File: config.mk
export PLATFORM = asap7
export DESIGN_NAME = spi_master
export DESIGN_NICKNAME = d
export VERILOG_FILES = /design/src/rtl/spi_master.sv
export SDC_FILE = /design/constraint.sdc
export NUM_CORES = 1
export LEC_CHECK = 0
export CORE_MARGIN = 1.2
export CORE_UTILIZATION = 41
export CORNER = TC
export CTS_CLUSTER_SIZE = 24
export DETAILED_ROUTE_END_ITERATION = 7
export DONT_BUFFER_PORTS = 1
export PLACE_DENSITY_LB_ADDON = 0.1
export SYNTH_ARGS = -nofsm -noshare
export SYNTH_HDL_FRONTEND = slang
export SYNTH_SLANG_ARGS = --single-unit
File: constraint.sdc
# times in ps, capacitances in fF
create_clock -name clk -period 788 [get_ports clk]
set_clock_uncertainty 15 [all_clocks]
set_input_delay 39.4 -clock clk [delete_from_list [all_inputs] [get_ports clk]]
set_output_delay 39.4 -clock clk [all_outputs]
set_load 5 [all_outputs]
File: src/rtl/spi_master.sv
// rtl/spi_master.sv - Byte-wide SPI master issuing 16-bit {addr, rw, data} frames
module spi_master #(
    parameter int CLKDIV = 50
) (
    input  logic       clk,
    input  logic       reset,
    input  logic       start,
    input  logic       rw,
    input  logic [6:0] addr,
    input  logic [7:0] wdata,
    output logic       busy,
    output logic       done,
    output logic [7:0] rdata,
    output logic       sclk_pin,
    output logic       cs_pin,
    output logic       mosi_pin,
    input  logic       miso_pin
);
    localparam int CW = $clog2(2 * CLKDIV + 1);
    localparam logic [CW-1:0] CNT_ONE   = CW'(1);
    localparam logic [CW-1:0] HALF_LAST = CW'(CLKDIV - 1);
    localparam logic [CW-1:0] GAP_LAST  = CW'(2 * CLKDIV - 1);
    localparam logic [CW-1:0] GAP_PRE   = CW'(2 * CLKDIV - 2);

    typedef enum logic [2:0] {
        S_IDLE,
        S_SETUP,
        S_SHIFT_HI,
        S_SHIFT_LO,
        S_GAP
    } state_t;

    state_t        r_state;
    state_t        w_state_nxt;
    logic [CW-1:0] r_cnt;
    logic [3:0]    r_bit;
    logic [15:0]   r_tx;
    logic [7:0]    r_rx;
    logic          r_rw;
    logic          r_busy;
    logic          r_done;
    logic          r_sclk;
    logic          r_cs;
    logic [7:0]    r_rdata;
    logic          w_half_end;
    logic          w_gap_end;
    logic          w_done_nxt;

    assign w_half_end = (r_cnt == HALF_LAST);
    assign w_gap_end  = (r_cnt == GAP_LAST);
    // done and rdata must land in the last GAP cycle, so they are set one cycle early
    assign w_done_nxt = (r_state == S_GAP) && (r_cnt == GAP_PRE);

    always_comb begin
        w_state_nxt = r_state;
        case (r_state)
            S_IDLE:     if (start) w_state_nxt = S_SETUP;
            S_SETUP:    if (w_half_end) w_state_nxt = S_SHIFT_HI;
            S_SHIFT_HI: if (w_half_end) w_state_nxt = S_SHIFT_LO;
            S_SHIFT_LO: if (w_half_end) w_state_nxt = (r_bit == 4'd15) ? S_GAP : S_SHIFT_HI;
            S_GAP:      if (w_gap_end) w_state_nxt = S_IDLE;
            default:    w_state_nxt = S_IDLE;
        endcase
    end

    always_ff @(posedge clk or posedge reset) begin
        if (reset) begin
            r_state <= S_IDLE;
            r_cnt   <= '0;
            r_bit   <= '0;
            r_tx    <= '0;
            r_rx    <= '0;
            r_rw    <= 1'b0;
            r_busy  <= 1'b0;
            r_done  <= 1'b0;
            r_sclk  <= 1'b0;
            r_cs    <= 1'b1;
            r_rdata <= '0;
        end else begin
            r_state <= w_state_nxt;
            r_cnt   <= (w_state_nxt != r_state || r_state == S_IDLE) ? '0 : r_cnt + CNT_ONE;
            r_cs    <= (w_state_nxt == S_IDLE) || (w_state_nxt == S_GAP);
            r_sclk  <= (w_state_nxt == S_SHIFT_HI);
            r_busy  <= (w_state_nxt != S_IDLE) && !w_done_nxt;
            r_done  <= w_done_nxt;

            if (r_state == S_IDLE && start) begin
                r_tx  <= {addr, rw, (rw ? 8'h00 : wdata)};
                r_rw  <= rw;
                r_bit <= '0;
            end
            if (r_state != S_SHIFT_HI && w_state_nxt == S_SHIFT_HI)
                r_rx <= {r_rx[6:0], miso_pin};
            if (r_state == S_SHIFT_HI && w_state_nxt == S_SHIFT_LO)
                r_tx <= {r_tx[14:0], 1'b0};
            if (r_state == S_SHIFT_LO && w_state_nxt == S_SHIFT_HI)
                r_bit <= r_bit + 4'd1;
            // MOSI comes straight from r_tx[15], so clearing it parks the line low
            if (r_state == S_SHIFT_LO && w_state_nxt == S_GAP)
                r_tx <= '0;
            if (w_done_nxt && r_rw)
                r_rdata <= r_rx;
        end
    end

    assign busy     = r_busy;
    assign done     = r_done;
    assign rdata    = r_rdata;
    assign sclk_pin = r_sclk;
    assign cs_pin   = r_cs;
    assign mosi_pin = r_tx[15];

endmodule
File: asap7_excerpts/config.mk
# From asap7/config.mk (excerpt)
# A value set with ?= is a default, which the design's own settings replace.
export DONT_USE_CELLS          = *x1p*_ASAP7* *xp*_ASAP7*
export DONT_USE_CELLS          += SDF* ICG*
export PLACE_DENSITY ?= 0.60
export MIN_ROUTING_LAYER       ?= M2
export MIN_CLK_ROUTING_LAYER   ?= M4
export MAX_ROUTING_LAYER       ?= M7
File: asap7_excerpts/tech.lef
# From asap7/lef/asap7_tech_1x_201209.lef (excerpt)
LAYER M1
  TYPE ROUTING ;
  DIRECTION VERTICAL ;
  PITCH 0.036 ;
  WIDTH 0.018 ;
END M1
LAYER M2
  TYPE ROUTING ;
  DIRECTION HORIZONTAL ;
  WIDTH 0.018 ;
  PITCH 0.045 0.036 ;
END M2
LAYER M3
  TYPE ROUTING ;
  DIRECTION VERTICAL ;
  PITCH 0.036 ;
  WIDTH 0.018 ;
END M3
LAYER M4
  TYPE ROUTING ;
  DIRECTION HORIZONTAL ;
  PITCH 0.048 ;
  WIDTH 0.024 ;
END M4
LAYER M5
  TYPE ROUTING ;
  DIRECTION VERTICAL ;
  PITCH 0.048 ;
  WIDTH 0.024 ;
END M5
LAYER M6
  TYPE ROUTING ;
  DIRECTION HORIZONTAL ;
  PITCH 0.064 ;
  WIDTH 0.032 ;
END M6
LAYER M7
  TYPE ROUTING ;
  DIRECTION VERTICAL ;
  PITCH 0.064 ;
  WIDTH 0.032 ;
  TYPE ROUTING ;
  DIRECTION VERTICAL ;
END M7
# From asap7/lef/asap7sc7p5t_28_R_1x_220121a.lef (excerpt)
SITE asap7sc7p5t
  CLASS CORE ;
  SIZE 0.054 BY 0.270 ;
END asap7sc7p5t
File: asap7_excerpts/setRC.tcl
# From asap7/setRC.tcl (excerpt)
# kohm/um and fF/um, for estimates until the routed wires are extracted.
set_layer_rc -layer M2 -resistance 4.62311E-02 -capacitance 1.84542E-01
set_layer_rc -layer M3 -resistance 3.63251E-02 -capacitance 1.53955E-01
set_layer_rc -layer M4 -resistance 2.03083E-02 -capacitance 1.89434E-01
set_layer_rc -layer M5 -resistance 1.93005E-02 -capacitance 1.71593E-01
set_layer_rc -layer M6 -resistance 1.18619E-02 -capacitance 1.76146E-01
set_layer_rc -layer M7 -resistance 1.25311E-02 -capacitance 1.47030E-01
set_wire_rc -signal -resistance 3.23151E-02 -capacitance 1.73323E-01
set_wire_rc -clock -resistance 5.13971E-02 -capacitance 1.44549E-01
File: asap7_excerpts/cells.lib
/* Excerpt of the cell library that the flow read, with its values unchanged. Cells: for some kinds
   of gate, the type with the most total area after synthesis (run 1). It also covers part of the
   worst setup path after synthesis (run 1). Delay tables are given for some arcs of that path, cut
   to the rows and columns near its slews and loads. Of an arc's conditions, only those that set its
   delay on the path are kept. Units and nominal conditions, the same in each file, are given once.
   Everything else is left out. */
/* asap7/lib/NLDM/asap7sc7p5t_INVBUF_RVT_TT_nldm_220122.lib.gz */
library (asap7sc7p5t_INVBUF_RVT_TT_nldm_211120) {
  delay_model : table_lookup;
  capacitive_load_unit (1,ff);
  leakage_power_unit : "1pW";
  time_unit : "1ps";
  voltage_unit : "1V";
  nom_temperature : 25;
  nom_voltage : 0.7;
  operating_conditions (PVT_0P7V_25C) {
    process : 1;
    temperature : 25;
    voltage : 0.7;
  }
  lu_table_template (delay_template_7x7_x1) {
    variable_1 : input_net_transition;
    variable_2 : total_output_net_capacitance;
  }
  cell (BUFx6f_ASAP7_75t_R) {
    area : 0.1458;
    pin (Y) {
      direction : output;
      function : "A";
      max_capacitance : 184.32;
      timing () {
        related_pin : "A";
        timing_sense : positive_unate;
        timing_type : combinational;
        cell_fall (delay_template_7x7_x1) {
          index_1 ("10, 20");
          index_2 ("2.88, 5.76");
          values ( \
            "17.6858, 19.9362", \
            "21.2604, 23.4789" \
          );
        }
      }
    }
    pin (A) {
      direction : input;
      capacitance : 1.20287;
    }
  }
  cell (INVx1_ASAP7_75t_R) {
    area : 0.04374;
    leakage_power () {
      value : 51.1588;
    }
    pin (Y) {
      direction : output;
      function : "!A";
      max_capacitance : 46.08;
    }
    pin (A) {
      direction : input;
      capacitance : 0.619928;
    }
  }
}
/* asap7/lib/NLDM/asap7sc7p5t_OA_RVT_TT_nldm_211120.lib.gz */
library (asap7sc7p5t_OA_RVT_TT_nldm_211120) {
  lu_table_template (delay_template_7x7_x1) {
    variable_1 : input_net_transition;
    variable_2 : total_output_net_capacitance;
  }
  cell (OA211x2_ASAP7_75t_R) {
    area : 0.11664;
    leakage_power () {
      value : 158.446;
    }
    pin (Y) {
      direction : output;
      function : "(A1 * B * C) + (A2 * B * C)";
      max_capacitance : 92.16;
      timing () {
        related_pin : "B";
        timing_sense : positive_unate;
        timing_type : combinational;
        when : "(A1 * A2 * C)";
        cell_fall (delay_template_7x7_x1) {
          index_1 ("5, 10, 20, 40");
          index_2 ("1.44, 2.88");
          values ( \
            "35.09, 39.0991", \
            "36.8354, 40.8781", \
            "40.1358, 44.159", \
            "47.7278, 51.6978" \
          );
        }
      }
    }
    pin (A1) {
      direction : input;
      capacitance : 0.488092;
    }
    pin (A2) {
      direction : input;
      capacitance : 0.516908;
    }
    pin (B) {
      direction : input;
      capacitance : 0.393812;
    }
    pin (C) {
      direction : input;
      capacitance : 0.404454;
    }
  }
}
/* asap7/lib/NLDM/asap7sc7p5t_SEQ_RVT_TT_nldm_220123.lib */
library (asap7sc7p5t_SEQ_RVT_TT_nldm_220123) {
  lu_table_template (delay_template_7x7) {
    variable_1 : input_net_transition;
    variable_2 : total_output_net_capacitance;
  }
  cell (DFFASRHQNx1_ASAP7_75t_R) {
    area : 0.37908;
    leakage_power () {
      value : 288.555;
    }
    pin (QN) {
      direction : output;
      function : "IQN";
      max_capacitance : 46.08;
      timing () {
        related_pin : "CLK";
        timing_sense : non_unate;
        timing_type : rising_edge;
        cell_fall (delay_template_7x7) {
          index_1 ("5, 10");
          index_2 ("1.44, 2.88, 5.76");
          values ( \
            "58.133, 67.2161, 80.6453", \
            "59.8579, 68.9454, 82.3745" \
          );
        }
      }
    }
    pin (CLK) {
      direction : input;
      capacitance : 0.462899;
    }
    pin (D) {
      direction : input;
      capacitance : 0.561679;
    }
    pin (RESETN) {
      direction : input;
      capacitance : 0.73979;
    }
    pin (SETN) {
      direction : input;
      capacitance : 1.07945;
    }
    ff (IQN,IQNN) {
      clear : "!SETN";
      clocked_on : "CLK";
      next_state : "!D";
      preset : "!RESETN";
    }
  }
}
/* asap7/lib/NLDM/asap7sc7p5t_SIMPLE_RVT_TT_nldm_211120.lib.gz */
library (asap7sc7p5t_SIMPLE_RVT_TT_nldm_211120) {
  lu_table_template (delay_template_7x7_x1) {
    variable_1 : input_net_transition;
    variable_2 : total_output_net_capacitance;
  }
  cell (NAND2x1_ASAP7_75t_R) {
    area : 0.08748;
    leakage_power () {
      value : 91.2355;
    }
    pin (Y) {
      direction : output;
      function : "(!A) + (!B)";
      max_capacitance : 46.08;
    }
    pin (A) {
      direction : input;
      capacitance : 0.990183;
    }
    pin (B) {
      direction : input;
      capacitance : 0.990331;
    }
  }
  cell (OR3x1_ASAP7_75t_R) {
    area : 0.08748;
    pin (Y) {
      direction : output;
      function : "(A) + (B) + (C)";
      max_capacitance : 46.08;
      timing () {
        related_pin : "C";
        timing_sense : positive_unate;
        timing_type : combinational;
        cell_fall (delay_template_7x7_x1) {
          index_1 ("10, 20, 40, 80");
          index_2 ("0.72, 1.44, 2.88");
          values ( \
            "29.074, 32.6708, 38.621", \
            "31.1625, 34.7543, 40.6799", \
            "34.8504, 38.4776, 44.4442", \
            "40.131, 43.9123, 50.0861" \
          );
        }
      }
    }
    pin (A) {
      direction : input;
      capacitance : 0.591509;
    }
    pin (B) {
      direction : input;
      capacitance : 0.553062;
    }
    pin (C) {
      direction : input;
      capacitance : 0.553348;
    }
  }
  cell (OR3x2_ASAP7_75t_R) {
    area : 0.10206;
    pin (Y) {
      direction : output;
      function : "(A) + (B) + (C)";
      max_capacitance : 92.16;
      timing () {
        related_pin : "B";
        timing_sense : positive_unate;
        timing_type : combinational;
        cell_fall (delay_template_7x7_x1) {
          index_1 ("40, 80");
          index_2 ("1.44, 2.88, 5.76");
          values ( \
            "42.6835, 46.7935, 53.415", \
            "50.7643, 55.0868, 61.9103" \
          );
        }
      }
    }
    pin (A) {
      direction : input;
      capacitance : 0.59146;
    }
    pin (B) {
      direction : input;
      capacitance : 0.551112;
    }
    pin (C) {
      direction : input;
      capacitance : 0.58047;
    }
  }
  cell (OR4x1_ASAP7_75t_R) {
    area : 0.10206;
    pin (Y) {
      direction : output;
      function : "(A) + (B) + (C) + (D)";
      max_capacitance : 46.08;
      timing () {
        related_pin : "D";
        timing_sense : positive_unate;
        timing_type : combinational;
        cell_fall (delay_template_7x7_x1) {
          index_1 ("5, 10, 20");
          index_2 ("0.72, 1.44, 2.88");
          values ( \
            "36.674, 40.7448, 47.3437", \
            "37.6846, 41.7428, 48.3407", \
            "39.549, 43.6281, 50.2253" \
          );
        }
      }
    }
    pin (A) {
      direction : input;
      capacitance : 0.596175;
    }
    pin (B) {
      direction : input;
      capacitance : 0.551855;
    }
    pin (C) {
      direction : input;
      capacitance : 0.547777;
    }
    pin (D) {
      direction : input;
      capacitance : 0.567232;
    }
  }
}
# ---- The excerpt's cells in the synthesized netlist (run 1)
# lib_cell n area_um2
set synth_cells_by_type {}
lappend synth_cells_by_type {DFFASRHQNx1 51 19.333}
lappend synth_cells_by_type {OA211x2 23 2.683}
lappend synth_cells_by_type {NAND2x1 22 1.925}
lappend synth_cells_by_type {INVx1 34 1.487}
lappend synth_cells_by_type {OR4x1 7 0.714}
lappend synth_cells_by_type {OR3x1 6 0.525}
lappend synth_cells_by_type {BUFx6f 1 0.146}
lappend synth_cells_by_type {OR3x2 1 0.102}
lappend synth_cells_by_type {{other types (21)} 117 12.422}
lappend synth_cells_by_type {total 262 39.337}

# ---- Cell delays on the worst setup path before layout (run 1)
# OpenSTA, ideal clock, no wires.
dict set report synth_path_start {
  kind {reg2reg}
  launch_clock_arrival_ps 0.0
}
# lib_cell pins edges input_transition_ps output_load_fF cell_delay_ps out_arrival_ps
set synth_arcs {}
lappend synth_arcs {DFFASRHQNx1 {CLK to QN} {rise to fall} 0.0 4.11 71.2 71.2}
lappend synth_arcs {OR3x2 {B to Y} {fall to fall} 46.0 4.92 52.8 124.0}
lappend synth_arcs {OR3x1 {C to Y} {fall to fall} 26.7 1.12 34.4 158.4}
lappend synth_arcs {OR4x1 {D to Y} {fall to fall} 14.8 1.89 44.7 203.1}
lappend synth_arcs {OA211x2 {B to Y} {fall to fall} 22.2 1.20 40.3 243.4}
lappend synth_arcs {BUFx6f {A to Y} {fall to fall} 15.0 0.95 18.0 261.4}
lappend synth_arcs {OA211x2 {B to Y} {fall to fall} 5.8 0.56 32.9 294.3}
dict set report synth_capture {
  arrival_ps 294.3
  t_required_ps 764.5
  setup_slack_ps 470.2
}

==> impl_metrics.yaml, run 1 <==
drt:
  routedWlPerCell_um: 1.77
  drt_iter0_markers: 64
  drc: 0
  viasPerCell: 6.48
  ant_nets: 0
  wirelength_um: 702
  drtPass1Iterations: 2
  via_count: 2568
global_route:
  grt_busiest_layer: "M2"
  grtUsagem4: 0.0152
  grt_pass1_wl_um: 1160
  grtUsagem3: 0.114
  grtUsageTotal: 0.0590
  use_m2: 0.142
  overflow: 0
  grt_max_degree: 52
  grt_pass1_vias: 2426
clocking:
  cts_buffers: 5
  cts_hold_buf: 18
  clkTransAtPathRegs_ps: 50
  cts_buffer_depth: 2
  cts_resized: 0
  clock_latency_ps: 59
  tritoncts: "done"
  cts-root-buf: "BUFx2"
  htree_levels: 2
  postCtsSetupRepairBufs: 0
  cts_sinks: 51
worst_setup_path:
  cp-start-kind: "flop"
  critPathRequiredTime_ps: 814
  worstSetupPathType: "reg -> reg"
  arrival_ps: 420
  endpoint_kind: "flop"
  crit_fanout: 24
run:
  maxCapViolCount: 0
layout:
  nets: 345
  antenna_cells: 0
  instances_no_fill: 396
  utilization: 0.485
  area_growth_pct: 13.2
  drive_above_1_share: 0.282
placed_design:
  portBuffers: 0
  place.gp.congestion: 0.528
  hpwl_um: 491
  placed_cells: 370
  dp_slack_ps: 400
logic_synthesis:
  seq_area_frac_synth: 0.491
  synthArstFlopShare: 1.00
  netlist_area_um2: 39.3
  ys.warnings.count: 1
  syn_area_per_cell_um2: 0.150
  synth_area_leaders: "DFFASRHQNx1 49%, OA211x2 6.8%, NAND2x1 4.9%"
  synth_top_area_frac: 0.491
  syn_inst: 262
  ys_top_cells_by_count: "51 x DFFASRHQNx1, 34 x INVx1, 23 x OA211x2"
  synth_top_cell_by_area: "DFFASRHQNx1"
  synth_most_common_cell: "DFFASRHQNx1"
  ys.flop_type: "DFFASRHQNx1"
  synth_seq_cells: 51
  synth_cell_types: 29
die:
  rows: 35
  initial_core_util: 0.428
  die_x_um: 12.2
  core_um2: 91.9
  die-area_um2: 149
  fp.dieH_um: 12.2
  io_pins: 33
worst_hold_path:
  min_path_type: "in -> reg"
power:
  cellLeakagePower_nw: 35.4
  power.density_nw_per_um2: 1950
  p_total_mw: 0.0867
  ir_drop_mv: 0.632
timing:
  worstMarginPinSlew_ps: 200
  setup_tns_ps: 0
  max_slew_margin: 0.374
  setup_viol: 0
  rsz0062_at_grt: "no"
  worst_slack_ps: 394
  hold_violations: 0
  min_period_over_period: 0.500
  period_minus_slack_ps: 394
  fmax_mhz: 2540
  slew_viol_final: 0
status:
  outcome: "completed"
[through the flow]
step                      hold WS (ps)  cell area [µm²]
final                            0.571             44.5
after global routing              1.17             44.5
after CTS                        0.322             44.5
after detailed placement          35.4             42.6
after global placement            35.3             42.6
after floorplan                   35.1             41.5
[layout by cell type (no fill, tap or decap), drive strengths merged]
cell type	netlist	final
BUF	13	24
OR2	6	6
DFFASRHQN	51	51
OAI21	5	5
AOI21	8	8
AND2	12	12
NOR3	2	2
AND5	2	2
AO21	4	4
AOI211	7	7
XOR2	3	3
INV	34	37
AND4	5	5
AO221	6	6
AND3	12	12
OR3	7	7
OR4	8	8
XNOR2	3	3
NAND2	22	22
OA21	13	13
NOR2	12	12
TIEHI	1	51
OA211	23	23
OR5	3	3
[layer usage]
metal / part of all wire / wire (µm) / vias to the layer above
M1: - / - / 982
M2: 0.42 / 292 / 1467
M3: 0.48 / 337 / 96
M4: 0.064 / 45 / 23
M5: 0.036 / 25 / 0
M6: 0 / 0 / 0
M7: 0 / 0 / -
[report_power, final]
group	switching [mW]	total [mW]	internal [mW]	leakage (nW)
Combinational	0.00385	0.00494	0.00106	26.6
Sequential	0	0.0482	0.0482	8.23
Clock	0.0253	0.0336	0.00828	0.597
[path summary, 6_finish.rpt]
path / start / to / slack, ps / cells after the start
min in group asynchronous: reset / r_rx[0] / 4 / 3
worst min register to register: r_rx[5] / r_rx[6] / 37 / 1
worst max-delay path: r_state[1] / busy / 394 / 5
worst max register to register: r_state[1] / busy / 394 / 5
worst min-delay path: addr[1] / r_tx[10] / 0.6 / 4
max in group asynchronous: reset / cs_pin / 678 / 3
[registers in the layout, summed over array words and instances (netlist names)]
| name | flops |
|---|---|
| busy | 1 |
| cs_pin | 1 |
| done | 1 |
| r_bit | 4 |
| r_cnt | 7 |
| r_rw | 1 |
| r_rx | 8 |
| r_state | 3 |
| r_tx | 16 |
| rdata | 8 |
| sclk_pin | 1 |
[layout make-up]
class / count / area [µm²]
clock buffers: 5 / 0.365
clock inverters: 3 / 0.233
fillers: 488 / 47.3
inverters: 34 / 1.50
multi-input cells: 163 / 17.4
flip-flops and latches: 51 / 19.3
well taps: 70 / 2.04
tie cells: 51 / 2.23
repair buffers: 19 / 1.40
[cells by family (layout without fill, tap and decap cells)]
logic type / after synthesis / count (layout) / share of synthesized area
and+or+nand+nor: 91 / 91 / 0.216
AOI/OAI and AO/OA: 66 / 66 / 0.203
DFF: 51 / 51 / 0.491
buffers and inverters: 47 / 61 / 0.0641
xor gates and xnor gates: 6 / 6 / 0.0245
other: 1 / 51 / 0.00111
[worst max-delay path, cell delays in order (launching register included)]
cell and delay [ps]:
DFFASRHQNx1 102, AND4x1 124, NOR2x1 72, NOR2x1 31, NOR2x1 20, NOR2x1 11
No activity file was read; power rests on OpenSTA's default activity.
==> run 2: changes to the inputs <==
ABC_AREA = 1   (was default)
clock period = 380 ps   (was 788 ps; I/O delays follow)
==> run 2 against run 1 <==
Cell count rose by 33%. Setup slack got worse by 380 ps. Critical endpoint is now r_rx[0]. Largest power group unchanged. Critical path type unchanged. Routed wire length rose by 14%. Clock power rose to 2.7 times the previous value.
==> impl_metrics.yaml, run 2 <==
worst_setup_path:
  r2r-end: "r_rx[0]"
  arrival_ps: 393
  r2r_cells: 12
  endpoint_kind: "flop"
  worstSetupEndpoint: "r_rx[0]"
  cp-startpoint: "r_cnt[6]"
  cp-start-kind: "flop"
  critPathRequiredTime_ps: 411
  r2r_slack_ps: 18
  rr_startpoint: "r_cnt[6]"
  crit_fanout: 9
  worstSetupPathType: "reg -> reg"
clocking:
  postCtsSetupRepairBufs: 0
  cts_sinks: 51
  htree_levels: 2
  cts_buffer_depth: 2
  cts_hold_buf: 59
  clkTransAtPathRegs_ps: 29
  clock_latency_ps: 60
  cts_resized: 0
  tritoncts: "done"
  cts_buffers: 5
  cts-root-buf: "BUFx4"
drt:
  drt_iter0_markers: 74
  drtPass1Iterations: 3
  wirelength_um: 798
  drc: 0
  via_count: 2960
  ant_nets: 0
  viasPerCell: 5.61
  routedWlPerCell_um: 1.51
die:
  fp.dieH_um: 13.2
  initial_core_util: 0.424
  die-area_um2: 175
  core_um2: 113
  io_pins: 33
  rows: 39
  die_x_um: 13.2
layout:
  ff_latch_area_um2: 19.3
  nets: 469
  drive_above_1_share: 0.271
  final_common_cell: "NOR2x1"
  largest_reg_flops: 16
  utilization: 0.502
  area_growth_pct: 18.5
  multi_input_area_um2: 23.9
  fill_cells: 618
  antenna_cells: 0
  final_cell_mix: "60 x NOR2x1, 59 x INVx1, 59 x BUFx2"
  top_register: "r_tx"
logic_synthesis:
  ys_top_cells_by_count: "60 x INVx1, 60 x NOR2x1, 51 x DFFASRHQNx1"
  ys.warnings.count: 1
  synth_area_leaders: "DFFASRHQNx1 40%, NOR2x1 11%, NAND3x1 9.4%"
  synth_top_cell_by_area: "DFFASRHQNx1"
  netlist_area_um2: 48.0
  ys.flop_type: "DFFASRHQNx1"
  synth_top_area_frac: 0.403
  synth_cell_types: 30
  seq_area_frac_synth: 0.403
  synthArstFlopShare: 1.00
  synth_seq_cells: 51
  syn_inst: 339
  syn_area_per_cell_um2: 0.141
timing:
  hold_violations: 0
  worstMarginPinSlew_ps: 141
  min_period_over_period: 0.952
  rsz0062_at_grt: "no"
  worst_slack_ps: 18.1
  setup_viol: 0
  fmax_mhz: 2760
  slew_viol_final: 0
  setup_tns_ps: 0
  max_slew_margin: 0.558
  period_minus_slack_ps: 362
global_route:
  grt_pass1_wl_um: 1390
  grtUsageTotal: 0.0597
  grt_max_degree: 33
  overflow: 0
  grt_pass1_vias: 2935
placed_design:
  dp_slack_ps: 41.3
  hpwl_um: 559
  place.gp.congestion: 0.548
  portBuffers: 0
worst_hold_path:
  min_path_type: "in -> reg"
power:
  power.density_nw_per_um2: 3710
  cellLeakagePower_nw: 44.0
  ir_drop_mv: 1.62
run:
  maxCapViolCount: 0
status:
  outcome: "completed"
run 2: cell count changes after synthesis, moves of 9 or more:
cell,change
NAND3x1,+28
NAND2x2,+14
INVx1,+26
OAI21x1,+16
OA211x2,-23
NOR2x1,+48
AO21x1,+9
OA21x2,-13
NOR2x2,+11
run 2: cells by family (layout without fill, tap and decap cells):
logic type	Yosys count	count (layout)	share of synthesized area
AND/OR/NAND/NOR	154	154	0.364
buffers and inverters	79	140	0.0970
flip-flops	51	51	0.403
AO/OA/AOI/OAI	46	46	0.108
XOR/XNOR	8	8	0.0267
other	1	51	0.000912
run 2: per-layer routing:
metal  vias up  global-route usage  wire, µm
M7           -                   0         0
M3          80               0.121       399
M5           0              0.0177        22
M4          22              0.0157        38
M1        1196                   -         -
M2        1662               0.137       336
M6           0                   0         0
run 2: worst min-delay path by stage:
stage                         from      end  slack (ps)  depth (start not counted)
after floorplan                 rw     r_rw          12                          1
after global placement          rw     r_rw          12                          1
after detailed placement        rw     r_rw          14                          1
after CTS                 wdata[7]  r_tx[7]         0.6                          6
after global routing         reset  r_rx[3]           2                          5
final                     wdata[7]  r_tx[7]           1                          6
run 2: critical path, cell delays in order, from the launching register on:
cell         delay [ps]
DFFASRHQNx1          86
INVx1                23
NOR3x1               25
NAND2x1              23
OAI21x1              16
NAND2x2              24
INVx3                12
NOR2x2               18
BUFx3                37
NAND3x1              13
BUFx2                23
NAND2x2              11
BUFx2                18
run 2: report_power, final:
| part | internal (mW) | switching [mW] | leakage, nW |
|---|---|---|---|
| logic | 0.0104 | 0.0137 | 35.1 |
| registers | 0.0956 | 0 | 7.90 |
| clock network | 0.0358 | 0.0553 | 1.07 |
run 2: through the flow:
| stage | total power, mW | std cells | cell area (µm²) | hold slack (ps) |
|---|---|---|---|---|
| global route | 0.220 | 528 | 56.8 | 1.83 |
| CTS | 0.213 | 528 | 56.8 | 0.576 |
| finish | 0.211 | 528 | 56.8 | 1.13 |
| global placement | 0.113 | 461 | 51.7 | 12.4 |
| detailed placement | 0.113 | 461 | 51.7 | 13.5 |
| floorplan | 0.111 | 389 | 50.2 | 11.9 |
run 2: cell type report:
type	count	share of cell area
timing repair buffer	67	0.0911
clock buffer	6	0.0121
tie	51	0.0393
sequential	51	0.340
inverter	65	0.0528
tap	78	0.0400
clock inverter	2	0.00334
multi-input combinational	208	0.421
==> run 3: changes to the inputs <==
==> constraint.sdc (replaced) <==
# times in ps, capacitances in fF
create_clock -name clk -period 380 [get_ports clk]
set_clock_uncertainty 15 [all_clocks]
set_input_delay 38 -clock clk [delete_from_list [all_inputs] [get_ports clk]]
set_output_delay 38 -clock clk [all_outputs]
set_load 5 [all_outputs]
==> run 3 against run 2 <==
Via count shrank 2.6%. First-iteration DRC count shrank 11%. Hold slack gained 1.7 ps. Routed wire length shrank 2.4%. Sequential power is essentially flat. Global-route usage shrank 0.12 points. Flip-flop and latch count is the same. Sequential share of layout area grew 1.1 points. Setup slack gained 0.14 ps.
==> impl_metrics.yaml, run 3 (synthesis results as in run 2) <==
status:
  outcome: "completed"
drt:
  ant_nets: 0
  drc: 0
  via_count: 2884
  viasPerCell: 5.72
  drt_iter0_markers: 66
  routedWlPerCell_um: 1.55
  drtPass1Iterations: 4
  wirelength_um: 779
clocking:
  cts-root-buf: "BUFx4"
  cts_sinks: 51
  clkTransAtPathRegs_ps: 30
  cts_buffers: 5
  cts_resized: 0
  tritoncts: "done"
  postCtsSetupRepairBufs: 0
  htree_levels: 2
  cts_buffer_depth: 2
  clock_latency_ps: 61
global_route:
  grt_pass1_vias: 2815
  grt_pass1_wl_um: 1350
  grtUsageTotal: 0.0585
  grt_max_degree: 33
  overflow: 0
die:
  io_pins: 33
  die-area_um2: 175
  core_um2: 113
  initial_core_util: 0.424
  rows: 39
  die_x_um: 13.2
  fp.dieH_um: 13.2
worst_hold_path:
  min_path_type: "in -> reg"
timing:
  hold_violations: 0
  slew_viol_final: 0
  max_slew_margin: 0.557
  min_period_over_period: 0.952
  fmax_mhz: 2760
  rsz0062_at_grt: "no"
  period_minus_slack_ps: 362
  worst_slack_ps: 18.2
  setup_tns_ps: 0
  setup_viol: 0
  worstMarginPinSlew_ps: 142
placed_design:
  hpwl_um: 559
  dp_slack_ps: 41.3
  portBuffers: 0
  place.gp.congestion: 0.548
worst_setup_path:
  critPathRequiredTime_ps: 411
  crit_fanout: 9
  r2r_slack_ps: 18
  worstSetupPathType: "reg -> reg"
  arrival_ps: 393
  cp-start-kind: "flop"
  endpoint_kind: "flop"
layout:
  drive_above_1_share: 0.230
  ff_latch_area_um2: 19.3
  area_growth_pct: 14.8
  multi_input_area_um2: 23.9
  fill_cells: 616
  final_common_cell: "NOR2x1"
  antenna_cells: 0
  top_register: "r_tx"
  nets: 445
  largest_reg_flops: 16
  final_cell_mix: "60 x NOR2x1, 59 x INVx1, 51 x DFFASRHQNx1, 51 x TIEHIx1, 35 x BUFx2"
power:
  ir_drop_mv: 1.62
  cellLeakagePower_nw: 42.0
  power.density_nw_per_um2: 3760
run:
  maxCapViolCount: 0
-- run 3: cell count changes in the layout (fill, tap and decap cells not counted), sizes merged --
| cell | change |
|---|---|
| BUF | -24 |
-- run 3: stage by stage --
| stage | util | hold slack, ps | instances | area (µm²) | power (mW) |
|---|---|---|---|---|---|
| after global routing | 0.487 | 0.940 | 504 | 55.1 | 0.216 |
| after global placement | 0.457 | 31.4 | 461 | 51.7 | 0.113 |
| after CTS | 0.487 | 1.45 | 504 | 55.1 | 0.210 |
| after floorplan | - | 30.9 | 389 | 50.2 | 0.111 |
| final | 0.487 | 2.80 | 504 | 55.1 | 0.207 |
| after detailed placement | 0.457 | 32.5 | 461 | 51.7 | 0.113 |
-- run 3: worst paths after layout --
path	start	end	depth (start not counted)
worst max-delay path	r_cnt[6]	r_rx[0]	12
worst min-delay path	wdata[0]	r_tx[0]	4
worst max register to register	r_cnt[6]	r_rx[0]	12
worst min register to register	r_bit[3]	r_bit[3]	1
max in group asynchronous	reset	r_tx[5]	5
min in group asynchronous	reset	cs_pin	5
-- run 3: cell type report --
cell class / count / share of cell area
tie cells: 51 / 0.0405
multi-input cells: 208 / 0.435
flip-flops and latches: 51 / 0.351
inverters: 65 / 0.0545
clock inverters: 2 / 0.00344
clock buffers: 6 / 0.0124
repair buffers: 43 / 0.0622
well taps: 78 / 0.0413
-- run 3: per-layer routing --
layer | wire [µm] | track usage | vias up
M3 | 387 | 0.117 | 78
M4 | 38 | 0.0157 | 22
M6 | 0 | 0 | 0
M1 | - | - | 1148
M2 | 331 | 0.136 | 1636
M7 | 0 | 0 | -
M5 | 22 | 0.0175 | 0
-- run 3: report_power, final --
part	internal, mW	total [mW]	leakage [nW]	switching, mW
logic	0.00749	0.0204	33.1	0.0128
clock network	0.0358	0.0913	1.07	0.0555
registers	0.0956	0.0956	7.90	0
-- run 3: timing repair --
action | 4_1_cts | 5_1_grt
endpoints found under the hold margin | 47 | 0
endpoints found under the setup margin | 0 | 0
hold buffers | 35 | 0
-- run 3: critical path: stages (launching register included) --
cell         delay, ps
DFFASRHQNx1         86
INVx1               23
NOR3x1              25
NAND2x1             24
OAI21x1             16
NAND2x2             24
INVx3               12
NOR2x2              18
BUFx3               37
NAND3x1             13
BUFx2               23
NAND2x2             11
BUFx2               18
